File: config.mk
export PLATFORM = asap7
export DESIGN_NAME = uart_tx_framer_flat
export DESIGN_NICKNAME = d
export VERILOG_FILES = /design/src/rtl/uart_pkg.sv /design/src/rtl/uart_tx_framer_if.sv /design/src/rtl/uart_tx_fifo.sv /design/src/rtl/uart_tx_framer.sv /design/src/flat_wrapper.sv
export SDC_FILE = /design/constraint.sdc
export NUM_CORES = 1
export LEC_CHECK = 0
export ABC_AREA = 1
export BUFFER_PORTS_ARGS = -buffer_cell BUFx3_ASAP7_75t_R
export CAP_MARGIN = 20
export CORE_ASPECT_RATIO = 1.4
export CORE_MARGIN = 2.5
export CORE_UTILIZATION = 65
export CORNER = BC
export DETAILED_ROUTE_END_ITERATION = 6
export HOLD_SLACK_MARGIN = 8.0
export PLACE_DENSITY = 0.92
export SETUP_SLACK_MARGIN = 40.0
export SKIP_LAST_GASP = 1
export SLEW_MARGIN = 20
export SYNTH_ARGS = -nofsm -noshare
export SYNTH_HDL_FRONTEND = slang
export SYNTH_SLANG_ARGS = --single-unit
File: constraint.sdc
# times in ps, capacitances in fF
create_clock -name uart_clk_rx -period 310 [get_ports uart_clk_rx]
set_input_delay 15.5 -clock uart_clk_rx [delete_from_list [all_inputs] [get_ports uart_clk_rx]]
set_output_delay 15.5 -clock uart_clk_rx [all_outputs]
set_load 2 [all_outputs]
File: src/rtl/uart_pkg.sv
// Shared UART transmit types and constants.
// Optional parity stage: UART_TX_PARITY_EN.
package uart_pkg;

    localparam int   DATA_BITS        = 8;
    localparam logic UART_IDLE_LEVEL  = 1'b1;
    localparam logic UART_START_LEVEL = 1'b0;

    typedef enum logic [2:0] {
        IDLE,
        START,
        DATA,
        PARITY,
        STOP
    } tx_state_e;

    function automatic logic even_parity(
        input logic [DATA_BITS-1:0] b
    );
        return ^b;
    endfunction

endpackage

File: src/rtl/uart_tx_framer_if.sv
// Byte write handshake into the UART transmitter.
// Master drives data/valid, slave returns ready.
interface uart_tx_framer_if;
    import uart_pkg::*;

    logic [DATA_BITS-1:0] tx_data;
    logic                 tx_valid;
    logic                 tx_ready;

    modport master (
        output tx_data,
        output tx_valid,
        input  tx_ready
    );

    modport slave (
        input  tx_data,
        input  tx_valid,
        output tx_ready
    );

endinterface

File: src/rtl/uart_tx_fifo.sv
// Small synchronous byte FIFO for the UART transmitter.
// Depth must be a power of two so pointers wrap naturally.
module uart_tx_fifo
    import uart_pkg::*;
#(
    parameter int FIFO_DEPTH = 4
) (
    input  logic                          uart_clk_rx,
    input  logic                          RST_n,
    input  logic                          push,
    input  logic [DATA_BITS-1:0]          din,
    input  logic                          pop,
    output logic [DATA_BITS-1:0]          dout,
    output logic [$clog2(FIFO_DEPTH):0]   level,
    output logic                          full,
    output logic                          empty
);

    localparam int AW = $clog2(FIFO_DEPTH);
    localparam int LW = AW + 1;

    logic [DATA_BITS-1:0] mem_q [FIFO_DEPTH];
    logic [DATA_BITS-1:0] mem_d [FIFO_DEPTH];
    logic [AW-1:0]        wr_ptr_q, wr_ptr_d;
    logic [AW-1:0]        rd_ptr_q, rd_ptr_d;
    logic [LW-1:0]        level_q, level_d;
    logic                 push_ok;
    logic                 pop_ok;

    assign full    = (level_q == LW'(FIFO_DEPTH));
    assign empty   = (level_q == '0);
    assign push_ok = push && !full;
    assign pop_ok  = pop && !empty;
    assign dout    = mem_q[rd_ptr_q];
    assign level   = level_q;

    always_comb begin
        mem_d    = mem_q;
        wr_ptr_d = wr_ptr_q;
        rd_ptr_d = rd_ptr_q;
        level_d  = level_q;
        if (push_ok) begin
            mem_d[wr_ptr_q] = din;
            wr_ptr_d        = wr_ptr_q + AW'(1);
        end
        if (pop_ok) begin
            rd_ptr_d = rd_ptr_q + AW'(1);
        end
        unique case ({push_ok, pop_ok})
            2'b10:   level_d = level_q + LW'(1);
            2'b01:   level_d = level_q - LW'(1);
            default: level_d = level_q;
        endcase
    end

    // Storage needs no reset; only the pointers define validity.
    always_ff @(posedge uart_clk_rx) begin
        mem_q <= mem_d;
    end

    always_ff @(posedge uart_clk_rx) begin
        if (!RST_n) begin
            wr_ptr_q <= '0;
            rd_ptr_q <= '0;
            level_q  <= '0;
        end else begin
            wr_ptr_q <= wr_ptr_d;
            rd_ptr_q <= rd_ptr_d;
            level_q  <= level_d;
        end
    end

endmodule

File: src/rtl/uart_tx_framer.sv
// Buffered UART transmitter, one clock edge per serial bit.
// Define UART_TX_PARITY_EN to add an even parity bit.
module uart_tx_framer
    import uart_pkg::*;
#(
    parameter int FIFO_DEPTH = 4,
    parameter int STOP_BITS  = 1
) (
    input  logic                        uart_clk_rx,
    input  logic                        RST_n,
    uart_tx_framer_if.slave             tx_if,
    output logic                        uart_tx_data,
    output logic                        tx_busy,
    output logic                        tx_done,
    output logic [$clog2(FIFO_DEPTH):0] fifo_level
);

    tx_state_e            state_q, state_d;
    logic [DATA_BITS-1:0] shift_q, shift_d;
    logic [2:0]           bit_cnt_q, bit_cnt_d;
    logic [1:0]           stop_cnt_q, stop_cnt_d;
    logic                 line_q, line_d;
    logic                 done_q, done_d;
    logic                 pop;
    logic [DATA_BITS-1:0] fifo_dout;
    logic                 fifo_full;
    logic                 fifo_empty;
`ifdef UART_TX_PARITY_EN
    logic                 par_q, par_d;
`endif

    localparam logic [2:0] LAST_BIT  = 3'(DATA_BITS - 1);
    localparam logic [1:0] LAST_STOP = 2'(STOP_BITS - 1);
    localparam logic       ONE_STOP  = (STOP_BITS == 1);

    uart_tx_fifo #(
        .FIFO_DEPTH (FIFO_DEPTH)
    ) u_fifo (
        .uart_clk_rx (uart_clk_rx),
        .RST_n       (RST_n),
        .push        (tx_if.tx_valid),
        .din         (tx_if.tx_data),
        .pop         (pop),
        .dout        (fifo_dout),
        .level       (fifo_level),
        .full        (fifo_full),
        .empty       (fifo_empty)
    );

    assign tx_if.tx_ready = !fifo_full;
    assign uart_tx_data   = line_q;
    assign tx_done        = done_q;
    assign tx_busy        = (state_q != IDLE);

    always_comb begin
        state_d    = state_q;
        shift_d    = shift_q;
        bit_cnt_d  = bit_cnt_q;
        stop_cnt_d = stop_cnt_q;
        line_d     = line_q;
        done_d     = 1'b0;
        pop        = 1'b0;
`ifdef UART_TX_PARITY_EN
        par_d      = par_q;
`endif
        unique case (state_q)
            IDLE: begin
                line_d = UART_IDLE_LEVEL;
                if (!fifo_empty) begin
                    pop       = 1'b1;
                    shift_d   = fifo_dout;
                    bit_cnt_d = '0;
                    state_d   = START;
                    line_d    = UART_START_LEVEL;
`ifdef UART_TX_PARITY_EN
                    par_d     = even_parity(fifo_dout);
`endif
                end
            end
            START: begin
                state_d   = DATA;
                bit_cnt_d = '0;
                line_d    = shift_q[0];
            end
            DATA: begin
                if (bit_cnt_q == LAST_BIT) begin
`ifdef UART_TX_PARITY_EN
                    state_d    = PARITY;
                    line_d     = par_q;
`else
                    state_d    = STOP;
                    stop_cnt_d = '0;
                    line_d     = UART_IDLE_LEVEL;
                    done_d     = ONE_STOP;
`endif
                end else begin
                    shift_d   = shift_q >> 1;
                    line_d    = shift_q[1];
                    bit_cnt_d = bit_cnt_q + 3'd1;
                end
            end
`ifdef UART_TX_PARITY_EN
            PARITY: begin
                state_d    = STOP;
                stop_cnt_d = '0;
                line_d     = UART_IDLE_LEVEL;
                done_d     = ONE_STOP;
            end
`endif
            STOP: begin
                if (stop_cnt_q == LAST_STOP) begin
                    // Back-to-back frames: no idle bit between them.
                    if (!fifo_empty) begin
                        pop       = 1'b1;
                        shift_d   = fifo_dout;
                        bit_cnt_d = '0;
                        state_d   = START;
                        line_d    = UART_START_LEVEL;
`ifdef UART_TX_PARITY_EN
                        par_d     = even_parity(fifo_dout);
`endif
                    end else begin
                        state_d = IDLE;
                        line_d  = UART_IDLE_LEVEL;
                    end
                end else begin
                    stop_cnt_d = stop_cnt_q + 2'd1;
                    line_d     = UART_IDLE_LEVEL;
                    done_d     = (stop_cnt_d == LAST_STOP);
                end
            end
            default: begin
                state_d = IDLE;
                line_d  = UART_IDLE_LEVEL;
            end
        endcase
    end

    always_ff @(posedge uart_clk_rx) begin
        if (!RST_n) begin
            state_q    <= IDLE;
            shift_q    <= '0;
            bit_cnt_q  <= '0;
            stop_cnt_q <= '0;
            line_q     <= UART_IDLE_LEVEL;
            done_q     <= 1'b0;
`ifdef UART_TX_PARITY_EN
            par_q      <= 1'b0;
`endif
        end else begin
            state_q    <= state_d;
            shift_q    <= shift_d;
            bit_cnt_q  <= bit_cnt_d;
            stop_cnt_q <= stop_cnt_d;
            line_q     <= line_d;
            done_q     <= done_d;
`ifdef UART_TX_PARITY_EN
            par_q      <= par_d;
`endif
        end
    end

endmodule

File: src/flat_wrapper.sv
// flat-port wrapper written by rule: the top's interface ports become plain ports
module uart_tx_framer_flat import uart_pkg::*;
#(
    parameter int FIFO_DEPTH = 4,
    parameter int STOP_BITS  = 1
)
  (uart_clk_rx, RST_n, uart_tx_data, tx_busy, tx_done, fifo_level, tx_if_tx_data, tx_if_tx_valid, tx_if_tx_ready);
  uart_tx_framer_if tx_if_i ();
  input  logic uart_clk_rx;
  input  logic RST_n;
  output logic uart_tx_data;
  output logic tx_busy;
  output logic tx_done;
  output logic [$clog2(FIFO_DEPTH):0] fifo_level;
  input wire logic [$bits(tx_if_i.tx_data)-1:0] tx_if_tx_data;
  input wire logic [$bits(tx_if_i.tx_valid)-1:0] tx_if_tx_valid;
  output wire logic [$bits(tx_if_i.tx_ready)-1:0] tx_if_tx_ready;
  assign tx_if_i.tx_data = tx_if_tx_data;
  assign tx_if_i.tx_valid = tx_if_tx_valid;
  assign tx_if_tx_ready = tx_if_i.tx_ready;
  uart_tx_framer #(.FIFO_DEPTH(FIFO_DEPTH), .STOP_BITS(STOP_BITS)) u_core (.uart_clk_rx(uart_clk_rx), .RST_n(RST_n), .tx_if(tx_if_i), .uart_tx_data(uart_tx_data), .tx_busy(tx_busy), .tx_done(tx_done), .fifo_level(fifo_level));
endmodule
==> impl_metrics.py, run 1 <==
metrics = {
    "outcome": {
        "status": "finished, final reports clean",
    },
    "power": {
        "total_power_mw": 1.49,
        "power_density_mw_per_mm2": 31300,
        "ir_drop_mv": 5.56,
        "leakage_nw": 29.0,
    },
    "setup_path": {
        "startpoint_type": "register",
        "max_stage_delay_ps": 58,
        "critPathArrivalTime_ps": 256,
        "critical_path_class": "register to register",
        "required_ps": 341,
        "cp_cell_sequence": "AND3x1, NAND2x1, NAND2x2, INVx2, AOI21x1, NAND2x1, AOI21x1",
        "path_max_fanout": 12,
        "endpoint_kind": "register",
        "slowest_stage": "DFFHQNx1",
        "ff2ff_path_depth": 7,
    },
    "sta": {
        "max_freq_ghz": 4.45,
        "drv_slew": 0,
        "tns_ps": 0,
        "fin_worst_skew_ps": 3.65,
        "tightest_slew_ps": 97.8,
        "min_period_ps": 225,
        "setup_violations": 0,
        "final.period_utilization_pct": 72.5,
        "hold_slack_ps": 10.1,
        "final.setup.worst_slack_ps": 85.3,
        "hold_viol_final": 0,
        "rsz0062_at_grt": "no",
        "max-slew-margin-rel_pct": 69.4,
    },
    "placement": {
        "portBuffers": 17,
        "placed_cell_area_um2": 44.0,
        "pre_cts_slack_ps": 88.9,
        "gp_congestion": 0.577,
        "hpwl_um": 484,
    },
    "routing": {
        "postRouteAntennaNets": 0,
        "drt_iter0_markers": 66,
        "viasPerCell": 6.18,
        "drt_pass1_iterations": 3,
        "post_drt_wl_per_cell_um": 1.61,
        "drt-total-wl_um": 703,
        "route.vias.total": 2707,
        "drc": 0,
    },
    "cells_and_area": {
        "num_antenna_cells": 0,
        "multi_input_area_um2": 22.0,
        "drive_gt1_share_pct": 34.9,
        "fill_cells": 298,
        "design_area_um2": 47.7,
        "fin_nets": 376,
        "final-seq-area_um2": 16.6,
        "area_delta_synth_final_pct": 14.5,
    },
    "synthesis": {
        "postSynth.asyncResetShare_pct": 0,
        "syn_inst": 329,
        "ys.warnings.count": 1,
        "seq_area_frac_synth_pct": 39.9,
        "ys.flop_type": "DFFHQNx1",
        "avgSynthCellArea_um2": 0.127,
        "ys_seq_elements": 57,
        "netlist_area_um2": 41.6,
        "syn_nets": 340,
        "ys_types": 28,
    },
    "worst_hold_path": {
        "hold_path.class": "primary input to register",
        "min_path_cells": 4,
    },
    "floorplanning": {
        "die_area_um2": 170,
        "fp.coreArea_um2": 61.5,
        "io_pins": 18,
        "start_util_pct": 67.7,
        "die_h_um": 14.5,
        "die_w_um": 11.8,
        "rows": 34,
    },
    "grt": {
        "grt_use_total_pct": 5.29,
        "grt_max_degree": 23,
        "grt_pass1_wl_mm": 1.19,
        "grt_pass1_vias": 2631,
        "grt_overflow": 0,
    },
    "clock_network": {
        "cts-root-buf": "BUFx2",
        "cts_tree": "built",
        "cts_inserted_buffers": 9,
        "cts.clk_slew.worst_paths_ps": 23,
        "cts_num_sinks": 57,
        "clockBufferDepth": 2,
        "clkLatencyLatePin_ps": 45,
        "htreeDepth": 3,
        "cts_setup_buffers": 0,
    },
    "run": {
        "cap_violations": 0,
    },
}
## state kept, by name (all words and copies together) (netlist names)
signal / count
u_core.u_fifo.rd_ptr_q: 2
u_core.u_fifo.mem_q: 32
u_core.shift_q: 8
u_core.tx_done: 1
u_core.u_fifo.wr_ptr_q: 2
u_core.uart_tx_data: 1
u_core.bit_cnt_q: 3
u_core.state_q: 3
u_core.u_fifo.level: 3
u_core.stop_cnt_q: 2
## cell usage after synthesis (all sizes together), types with 2 or more instances
library cell | count | share of area (%)
NOR2 | 32 | 7.1
NAND3 | 2 | 0.77
OA21 | 50 | 12
AOI21 | 18 | 5.0
OAI21 | 15 | 4.2
NAND2 | 51 | 12
DFFHQN | 57 | 40
INV | 39 | 4.3
BUF | 13 | 2.8
AND2 | 8 | 1.7
AND3 | 7 | 1.5
AO21 | 29 | 6.1
## metal layers
metal	wire, µm	GRT usage [%]	share of wire [%]
M6	0	0	0
M4	55	1.85	7.8
M3	379	11.6	54
M2	248	10.3	35
M7	0	0	0
M5	19	1.79	2.7
## path summary, 6_finish.rpt
kind | slack, ps | endpoint | start
worst max register to register | 85 | u_core.bit_cnt_q[1]$_SDFFE_PN0P_ | u_core.state_q[2]$_SDFFE_PN0P_
worst min-delay path | 10 | u_core.u_fifo.mem_q[31]$_DFFE_PP_ | tx_if_tx_data[7]
worst max-delay path | 85 | u_core.bit_cnt_q[1]$_SDFFE_PN0P_ | u_core.state_q[2]$_SDFFE_PN0P_
worst min register to register | 45 | u_core.u_fifo.mem_q[13]$_DFFE_PP_ | u_core.u_fifo.mem_q[13]$_DFFE_PP_
## critical path, delay by kind of cell (launching register included)
family | cells | cell delay (ps)
flip-flops | 1 | 58
AND/OR/NAND/NOR | 4 | 107
AO/OA/AOI/OAI | 2 | 27
buffers and inverters | 1 | 17
## cell usage in the layout, fill, tap and decap left out, types with 2 or more instances in the layout
cell      netlist  final
AND2x2          8      8
AND3x1          6      6
AO21x1         29     29
AOI21x1        18     18
BUFx12          0      4
BUFx2           7     29
BUFx3           3     18
DFFHQNx1       57     57
INVx1          34     34
INVx2           4      4
NAND2x1        45     45
NAND2x2         6      6
NAND3x1         2      2
NOR2x1         29     29
NOR2x2          3      3
OA21x2         50     50
OAI21x1        15     15
## per-stage QoR
step / utilization, % / std cells
after CTS: 77.6 / 438
after global routing: 77.6 / 438
after floorplan: - / 329
after detailed placement: 71.6 / 402
after global placement: 71.6 / 402
final: 77.6 / 438
## final cells by class
| type | count | share of cell area (%) |
|---|---|---|
| Timing Repair Buffer | 38 | 6.36 |
| Multi-Input combinational cell | 220 | 46.2 |
| Sequential cell | 57 | 34.9 |
| Tap cell | 68 | 4.16 |
| Clock inverter | 1 | 0.153 |
| Clock buffer | 15 | 4.49 |
| Inverter | 39 | 3.79 |
## what timing repair did
action	in CTS	in global routing
hold buffers	20	0
resized for setup	0	0
endpoints found under the hold margin	45	0
## power by group
group	internal (mW)	switching, mW	total (mW)
combinational	0.307	0.353	0.660
clock	0.177	0.106	0.283
sequential	0.470	0.0792	0.549
total	0.954	0.538	1.49
## cells by family after synthesis
group           share of synthesized area, %
flops                                   39.9
compound gates                          28.8
fa+ha+maj                              0.315
simple gates                            23.4
xor+xnor                               0.385
buf+inv                                 7.18
(Power assumes the default switching activity.)
==> run 2, diff against run 1 <==
--- a/config.mk
+++ b/config.mk
@@ -5,16 +5,16 @@
 export SDC_FILE = /design/constraint.sdc
 export NUM_CORES = 1
 export LEC_CHECK = 0
-export ABC_AREA = 1
+export ABC_AREA = 0
 export BUFFER_PORTS_ARGS = -buffer_cell BUFx3_ASAP7_75t_R
 export CAP_MARGIN = 20
 export CORE_ASPECT_RATIO = 1.4
 export CORE_MARGIN = 2.5
-export CORE_UTILIZATION = 65
+export CORE_UTILIZATION = 55
 export CORNER = BC
 export DETAILED_ROUTE_END_ITERATION = 6
 export HOLD_SLACK_MARGIN = 8.0
-export PLACE_DENSITY = 0.92
+export PLACE_DENSITY = 0.84
 export SETUP_SLACK_MARGIN = 40.0
 export SKIP_LAST_GASP = 1
 export SLEW_MARGIN = 20
==> constraint.sdc (replaced) <==
# times in ps, capacitances in fF
create_clock -name uart_clk_rx -period 205 [get_ports uart_clk_rx]
set_input_delay 10.25 -clock uart_clk_rx [delete_from_list [all_inputs] [get_ports uart_clk_rx]]
set_output_delay 10.25 -clock uart_clk_rx [all_outputs]
set_load 2 [all_outputs]
==> run 2 against run 1 <==
Effect of this change:
- routed wire length grew 19%
- clock-buffer cell count shrank 1
- area after synthesis shrank 1.6%
- first-iteration DRC count grew 130%
- cell area grew 8.8%
- register-to-register slack lost 55 ps
- largest cell class unchanged
- clock power grew 24%
==> impl_metrics.py, run 2 <==
metrics = {
    "outcome": {
        "status": "finished, final reports clean",
    },
    "synthesis": {
        "synthXorXnorAreaFrac_pct": 1.57,
        "ys.warnings.count": 1,
        "ys_seq_elements": 57,
        "syn_inst": 329,
        "synth_comb_area_leader": "simple AND/OR/NAND/NOR gates",
        "synth_compound_area_share_pct": 21.5,
        "yosysMostFrequentCell": "DFFHQNx1",
        "postSynth.asyncResetShare_pct": 0,
        "netlist_area_um2": 41.0,
        "seq_area_frac_synth_pct": 40.6,
        "avgSynthCellArea_um2": 0.125,
        "ys_types": 27,
        "synth_simple_gate_area_share_pct": 26.5,
        "synth.area.top_cells": "DFFHQNx1, AO21x1, OA211x2",
        "ys.flop_type": "DFFHQNx1",
        "syn_nets": 340,
        "yosys.area.top_type": "DFFHQNx1",
        "synth_common_cells": "DFFHQNx1, INVx1, AO21x1",
        "synth_top_area_share_pct": 40.6,
        "synthAdderAreaFrac_pct": 0,
    },
    "setup_path": {
        "ff2ff_path_depth": 6,
        "critPathArrivalTime_ps": 218,
        "r2r_start": "u_core.u_fifo.rd_ptr_q[0]$_SDFFE_PN0P_",
        "crit_top_cell": "OA211x2",
        "required_ps": 248,
        "path_buf_inv": 1,
        "max_stage_delay_ps": 54,
        "cp_cell_sequence": "BUFx10, NAND2x1, OA211x2, OA21x2, OR3x1, OA211x2",
        "endpoint_kind": "register",
        "startpoint_type": "register",
        "slowest_stage": "DFFHQNx2",
        "cp_num_cells": 6,
        "rrSetupSlack_ps": 30,
        "path_max_fanout": 5,
        "crit_family": "compound AO/OA/AOI/OAI gates",
        "worstReg2RegEnd": "u_core.shift_q[3]$_SDFFE_PN0P_",
        "critical_path_class": "register to register",
    },
    "grt": {
        "grt_overflow": 0,
        "grt_max_degree": 19,
        "grt_use_total_pct": 5.21,
        "grt_pass1_wl_mm": 1.27,
        "grt_pass1_vias": 2854,
    },
    "sta": {
        "fin_worst_skew_ps": 3.88,
        "rsz0062_at_grt": "yes",
        "drv_slew": 0,
        "tightest_slew_ps": 50.2,
        "max_freq_ghz": 5.71,
        "setup_violations": 0,
        "max-slew-margin-rel_pct": 84.3,
        "min_period_ps": 175,
        "final.period_utilization_pct": 85.4,
        "tns_ps": 0,
        "hold_viol_final": 0,
    },
    "routing": {
        "drt_iter0_markers": 150,
        "viasPerCell": 6.32,
        "route.vias.total": 3042,
        "drt-total-wl_um": 838,
        "postRouteAntennaNets": 0,
        "drt_pass1_iterations": 4,
        "drc": 0,
        "post_drt_wl_per_cell_um": 1.74,
    },
    "floorplanning": {
        "die_h_um": 15.2,
        "start_util_pct": 56.7,
        "rows": 37,
        "die_area_um2": 187,
        "die_w_um": 12.3,
        "fp.coreArea_um2": 72.3,
        "io_pins": 18,
    },
    "run": {
        "cap_violations": 0,
    },
    "worst_hold_path": {
        "min_path_cells": 6,
        "hold_path.class": "primary input to register",
        "hp-start": "tx_if_tx_valid",
        "hold_end": "u_core.u_fifo.level[2]$_SDFFE_PN0P_",
    },
    "placement": {
        "hpwl_um": 493,
        "portBuffers": 17,
        "gp_congestion": 0.561,
    },
    "clock_network": {
        "cts.clk_slew.worst_paths_ps": 23,
        "clkLatencyLatePin_ps": 45,
        "cts-root-buf": "BUFx2",
        "htreeDepth": 3,
        "cts_inserted_buffers": 9,
        "cts_num_sinks": 57,
        "clockBufferDepth": 2,
        "cts_tree": "built",
    },
    "cells_and_area": {
        "final_cell_mix": "DFFHQNx1, BUFx3, INVx1, AO21x1, BUFx2",
        "fin_nets": 413,
        "reg_top3": "u_core.u_fifo.mem_q x32, u_core.shift_q x8",
        "layout_commonest_cell": "DFFHQNx1",
        "num_antenna_cells": 0,
        "largest-register": "u_core.u_fifo.mem_q",
        "area_delta_synth_final_pct": 26.6,
        "drive_gt1_share_pct": 44.7,
        "fill_cells": 333,
        "largest_reg_flops": 32,
    },
    "power": {
        "leakage_nw": 35.7,
        "total_power_mw": 1.95,
        "power_density_mw_per_mm2": 37500,
        "ir_drop_mv": 7.57,
    },
}
==> run 2: changes by cell type after synthesis, sizes merged, moves of 9 or more <==
cell,previous run,this run
OAI21,15,4
OA21,50,11
OR3,0,19
OA211,0,25
AND4,1,10
BUF,13,25
NAND2,51,26
AOI21,18,6
==> run 2: worst max-delay path by stage <==
| stage | endpoint | from |
|---|---|---|
| CTS | tx_busy | u_core.state_q[1]$_SDFFE_PN0P_ |
| floorplan | u_core.shift_q[7]$_SDFFE_PN0P_ | u_core.bit_cnt_q[0]$_SDFFE_PN0P_ |
| detailed placement | u_core.shift_q[7]$_SDFFE_PN0P_ | u_core.state_q[1]$_SDFFE_PN0P_ |
| global route | tx_busy | u_core.state_q[1]$_SDFFE_PN0P_ |
| finish | u_core.shift_q[3]$_SDFFE_PN0P_ | u_core.u_fifo.rd_ptr_q[0]$_SDFFE_PN0P_ |
| global placement | u_core.shift_q[7]$_SDFFE_PN0P_ | u_core.state_q[1]$_SDFFE_PN0P_ |
==> run 2: tightest hold or removal path: cells and delay by family <==
kind / cells / cell delay (ps)
simple gates: 3 / 30
buf+inv: 3 / 29
==> run 2: logic make-up (layout without fill, tap and decap cells) <==
logic type,after synthesis,after routing
XOR/XNOR,4,4
AND/OR/NAND/NOR,119,120
flip-flops,57,57
buffers and inverters,63,140
AO/OA/AOI/OAI,86,86
==> run 2: metrics by stage <==
stage                     instances  util [%]  hold WS [ps]  setup slack (ps)  cell area [µm²]
after floorplan                 329         -          13.2              14.4             42.2
after global placement          415      61.7          26.5              17.3             44.6
after detailed placement        415      61.7          26.5              14.4             44.6
after CTS                       470      69.3          9.83              30.3             50.1
after global routing            481      71.8          10.6              24.9             51.9
final                           481      71.8          13.6              29.9             51.9
==> run 2: area by class of cell <==
type / instances / area [µm²] / area share [%]
Tap cell: 74 / 2.16 / 4.16
Inverter: 38 / 1.66 / 3.20
Clock inverter: 2 / 0.175 / 0.337
Multi-Input combinational cell: 210 / 21.8 / 42.0
Clock buffer: 14 / 1.59 / 3.06
Sequential cell: 57 / 16.7 / 32.1
Timing Repair Buffer: 86 / 7.81 / 15.1
==> run 2: what timing repair did <==
item                       4_1_cts  5_1_grt
gates cloned                     1        6
hold endpoints to repair        55        0
setup endpoints to repair       54       41
pin swaps                       10       15
gates resized for setup         17       23
hold buffers                    28        0
setup buffers                   10        5
==> run 2: power by group <==
part	leakage (nW)	switching, mW	internal, mW	total (mW)
Sequential	9.22	0.0917	0.627	0.719
Clock	1.38	0.164	0.186	0.350
Combinational	25.1	0.383	0.496	0.878
==> run 2: layer usage <==
metal | up-vias | share of wire [%] | global-route usage [%] | wire, µm
M7 | - | 0 | 0 | 0
M6 | 0 | 0 | 0 | 0
M5 | 0 | 3.3 | 2.43 | 28
M4 | 25 | 8.1 | 1.71 | 68
M3 | 146 | 55 | 11.3 | 462
M2 | 1626 | 33 | 9.81 | 278
M1 | 1245 | - | - | -
==> run 3, diff against run 2 <==
--- a/config.mk
+++ b/config.mk
@@ -7,14 +7,13 @@
 export LEC_CHECK = 0
 export ABC_AREA = 0
 export BUFFER_PORTS_ARGS = -buffer_cell BUFx3_ASAP7_75t_R
-export CAP_MARGIN = 20
 export CORE_ASPECT_RATIO = 1.4
 export CORE_MARGIN = 2.5
-export CORE_UTILIZATION = 55
+export CORE_UTILIZATION = 65
 export CORNER = BC
 export DETAILED_ROUTE_END_ITERATION = 6
 export HOLD_SLACK_MARGIN = 8.0
-export PLACE_DENSITY = 0.84
+export PLACE_DENSITY = 0.92
 export SETUP_SLACK_MARGIN = 40.0
 export SKIP_LAST_GASP = 1
 export SLEW_MARGIN = 20
==> constraint.sdc (replaced) <==
# times in ps, capacitances in fF
create_clock -name uart_clk_rx -period 223 [get_ports uart_clk_rx]
set_input_delay 11.15 -clock uart_clk_rx [delete_from_list [all_inputs] [get_ports uart_clk_rx]]
set_output_delay 11.15 -clock uart_clk_rx [all_outputs]
set_load 2 [all_outputs]
==> run 3 against run 2 <==
Effect of this change:
- sequential share of layout area increased by 2.4 points
- first-iteration DRC count decreased by 56%
- worst hold slack better by 2.0 ps
- clock skew about the same
- routed wire length decreased by 8.2%
- combinational power decreased by 17%
- cell area decreased by 7.0%
- flip-flop and latch count is the same
- clock-buffer cell count rose by 1
- largest cell class unchanged
- power down 16%
- non-clock buffer count fell by 15
- global-route usage grew 0.43 points
==> impl_metrics.py, run 3 (synthesized netlist as in run 2, its figures left out) <==
metrics = {
    "outcome": {
        "status": "finished, final reports clean",
    },
    "setup_path": {
        "cp-endpoint": "u_core.shift_q[7]$_SDFFE_PN0P_",
        "endpoint_kind": "register",
        "ff2ff_path_depth": 5,
        "critical_path_class": "register to register",
        "rrSetupSlack_ps": 41,
        "startpoint_type": "register",
        "r2r_start": "u_core.state_q[0]$_SDFFE_PN0P_",
        "critPathArrivalTime_ps": 224,
        "cp-startpoint": "u_core.state_q[0]$_SDFFE_PN0P_",
        "path_max_fanout": 10,
        "required_ps": 265,
        "worstReg2RegEnd": "u_core.shift_q[7]$_SDFFE_PN0P_",
    },
    "grt": {
        "grt_pass1_wl_mm": 1.27,
        "grt_overflow": 0,
        "grt_max_degree": 36,
        "grt_pass1_vias": 2774,
        "grt_use_total_pct": 5.65,
    },
    "cells_and_area": {
        "layout_commonest_cell": "DFFHQNx1",
        "finish.utilization_pct": 79.2,
        "fin_nets": 397,
        "drive_gt1_share_pct": 39.6,
        "reg_top3": "u_core.u_fifo.mem_q x32, u_core.shift_q x8",
        "final_cell_mix": "DFFHQNx1, BUFx2, INVx1, BUFx3, AO21x1",
        "largest_reg_flops": 32,
        "largest-register": "u_core.u_fifo.mem_q",
        "num_antenna_cells": 0,
        "design_area_um2": 48.3,
        "area_delta_synth_final_pct": 17.8,
    },
    "placement": {
        "gp_congestion": 0.542,
        "placed_cell_area_um2": 43.2,
        "pre_cts_slack_ps": 29.3,
        "portBuffers": 17,
        "hpwl_um": 477,
    },
    "routing": {
        "route.vias.total": 3001,
        "post_drt_wl_per_cell_um": 1.68,
        "drc": 0,
        "drt_pass1_iterations": 4,
        "route.m4.wl_um": 66,
        "drt-total-wl_um": 769,
        "viasPerCell": 6.54,
        "drt_iter0_markers": 66,
        "wl_m3_um": 416,
        "m2_length_um": 268,
        "postRouteAntennaNets": 0,
    },
    "power": {
        "p_int_mw": 1.09,
        "p_clk_share_pct": 15.6,
        "leakage_nw": 31.2,
        "power_frac_seq_pct": 40.0,
        "ir_drop_mv": 8.74,
        "power_density_mw_per_mm2": 34000,
        "switchingPower_mw": 0.552,
        "combPwrFrac_pct": 44.4,
        "switching_share_pct": 33.7,
    },
    "worst_hold_path": {
        "min_path_cells": 6,
        "hold_path.class": "primary input to register",
    },
    "clock_network": {
        "cts_inserted_buffers": 9,
        "cts_num_sinks": 57,
        "cts.clk_slew.worst_paths_ps": 22,
        "cts-root-buf": "BUFx2",
        "htreeDepth": 3,
        "clockBufferDepth": 2,
        "clkLatencyLatePin_ps": 45,
        "cts_tree": "built",
    },
    "sta": {
        "hold_viol_final": 0,
        "setup_violations": 0,
        "max_freq_ghz": 5.49,
        "final.period_utilization_pct": 81.7,
        "fin_worst_skew_ps": 3.84,
        "drv_slew": 0,
        "final.setup.worst_slack_ps": 40.9,
        "tns_ps": 0,
        "rsz0062_at_grt": "no",
        "min_period_ps": 182,
        "max-slew-margin-rel_pct": 80.2,
        "hold_slack_ps": 15.5,
        "tightest_slew_ps": 63.5,
    },
    "floorplanning": {
        "die_w_um": 11.7,
        "io_pins": 18,
        "fp.coreArea_um2": 61.0,
        "die_area_um2": 169,
        "die_h_um": 14.4,
        "rows": 34,
        "start_util_pct": 67.2,
    },
    "run": {
        "cap_violations": 0,
    },
}
-- run 3: cell count changes in the layout (fill, tap and decap cells not counted), moves of 3 or more --
cell,previous run,this run
AND3x1,4,7
AND3x4,4,1
BUFx12,3,0
BUFx3,46,38
BUFx4f,4,7
BUFx6f,9,2
NOR2x1,27,33
NOR2x2,6,0
-- run 3: worst max-delay path, cell delays in order, from the launching register on --
cell	delay [ps]
DFFHQNx2	55
NAND2x1	16
OR3x2	34
AND3x4	27
OA211x2	29
OA21x2	17
-- run 3: final cells by class --
class | count | area (µm²)
Sequential cell | 57 | 16.7
Timing Repair Buffer | 71 | 5.96
Fill cell | 269 | 12.7
Clock inverter | 1 | 0.0729
Inverter | 38 | 1.66
Tap cell | 68 | 1.98
Multi-Input combinational cell | 209 | 20.6
Clock buffer | 15 | 1.31
-- run 3: what timing repair did --
action | 4_1_cts | 5_1_grt
setup buffers | 8 | 7
setup endpoints to repair | 28 | 10
gates resized for setup | 3 | 7
endpoints found under the hold margin | 54 | 0
hold buffers | 28 | 0
pin swaps | 0 | 0
cloned | 0 | 0
-- run 3: power groups by stage --
stage          logic (mW)  registers [mW]  clock network, mW
2_1_floorplan       0.640           0.656                  0
3_3_place_gp        0.669           0.671                  0
3_5_place_dp        0.677           0.673                  0
4_1_cts             0.701           0.657              0.257
5_1_grt             0.758           0.660              0.272
6_report            0.728           0.655              0.256
-- run 3: metrics by stage --
stage               power, mW  instances
finish                   1.64        459
global route             1.69        459
CTS                      1.61        452
detailed placement       1.35        400
global placement         1.34        400
floorplan                1.30        329
-- run 3: worst min path at each step --
stage	from	end	slack, ps
5_1_grt	tx_if_tx_valid	u_core.u_fifo.level[2]$_SDFFE_PN0P_	14
3_5_place_dp	tx_if_tx_data[5]	u_core.u_fifo.mem_q[13]$_DFFE_PP_	29
3_3_place_gp	tx_if_tx_data[0]	u_core.u_fifo.mem_q[8]$_DFFE_PP_	29
4_1_cts	tx_if_tx_valid	u_core.u_fifo.level[2]$_SDFFE_PN0P_	12
2_1_floorplan	tx_if_tx_data[6]	u_core.u_fifo.mem_q[14]$_DFFE_PP_	15
6_report	tx_if_tx_valid	u_core.u_fifo.level[2]$_SDFFE_PN0P_	16
-- run 3: layer usage --
layer,track usage [%],part of all wire [%],vias up
M7,0,0,-
M6,0,0,0
M5,2.04,2.3,0
M4,2.00,8.6,22
M3,12.2,54,166
M2,11.0,35,1601
M1,-,-,1212
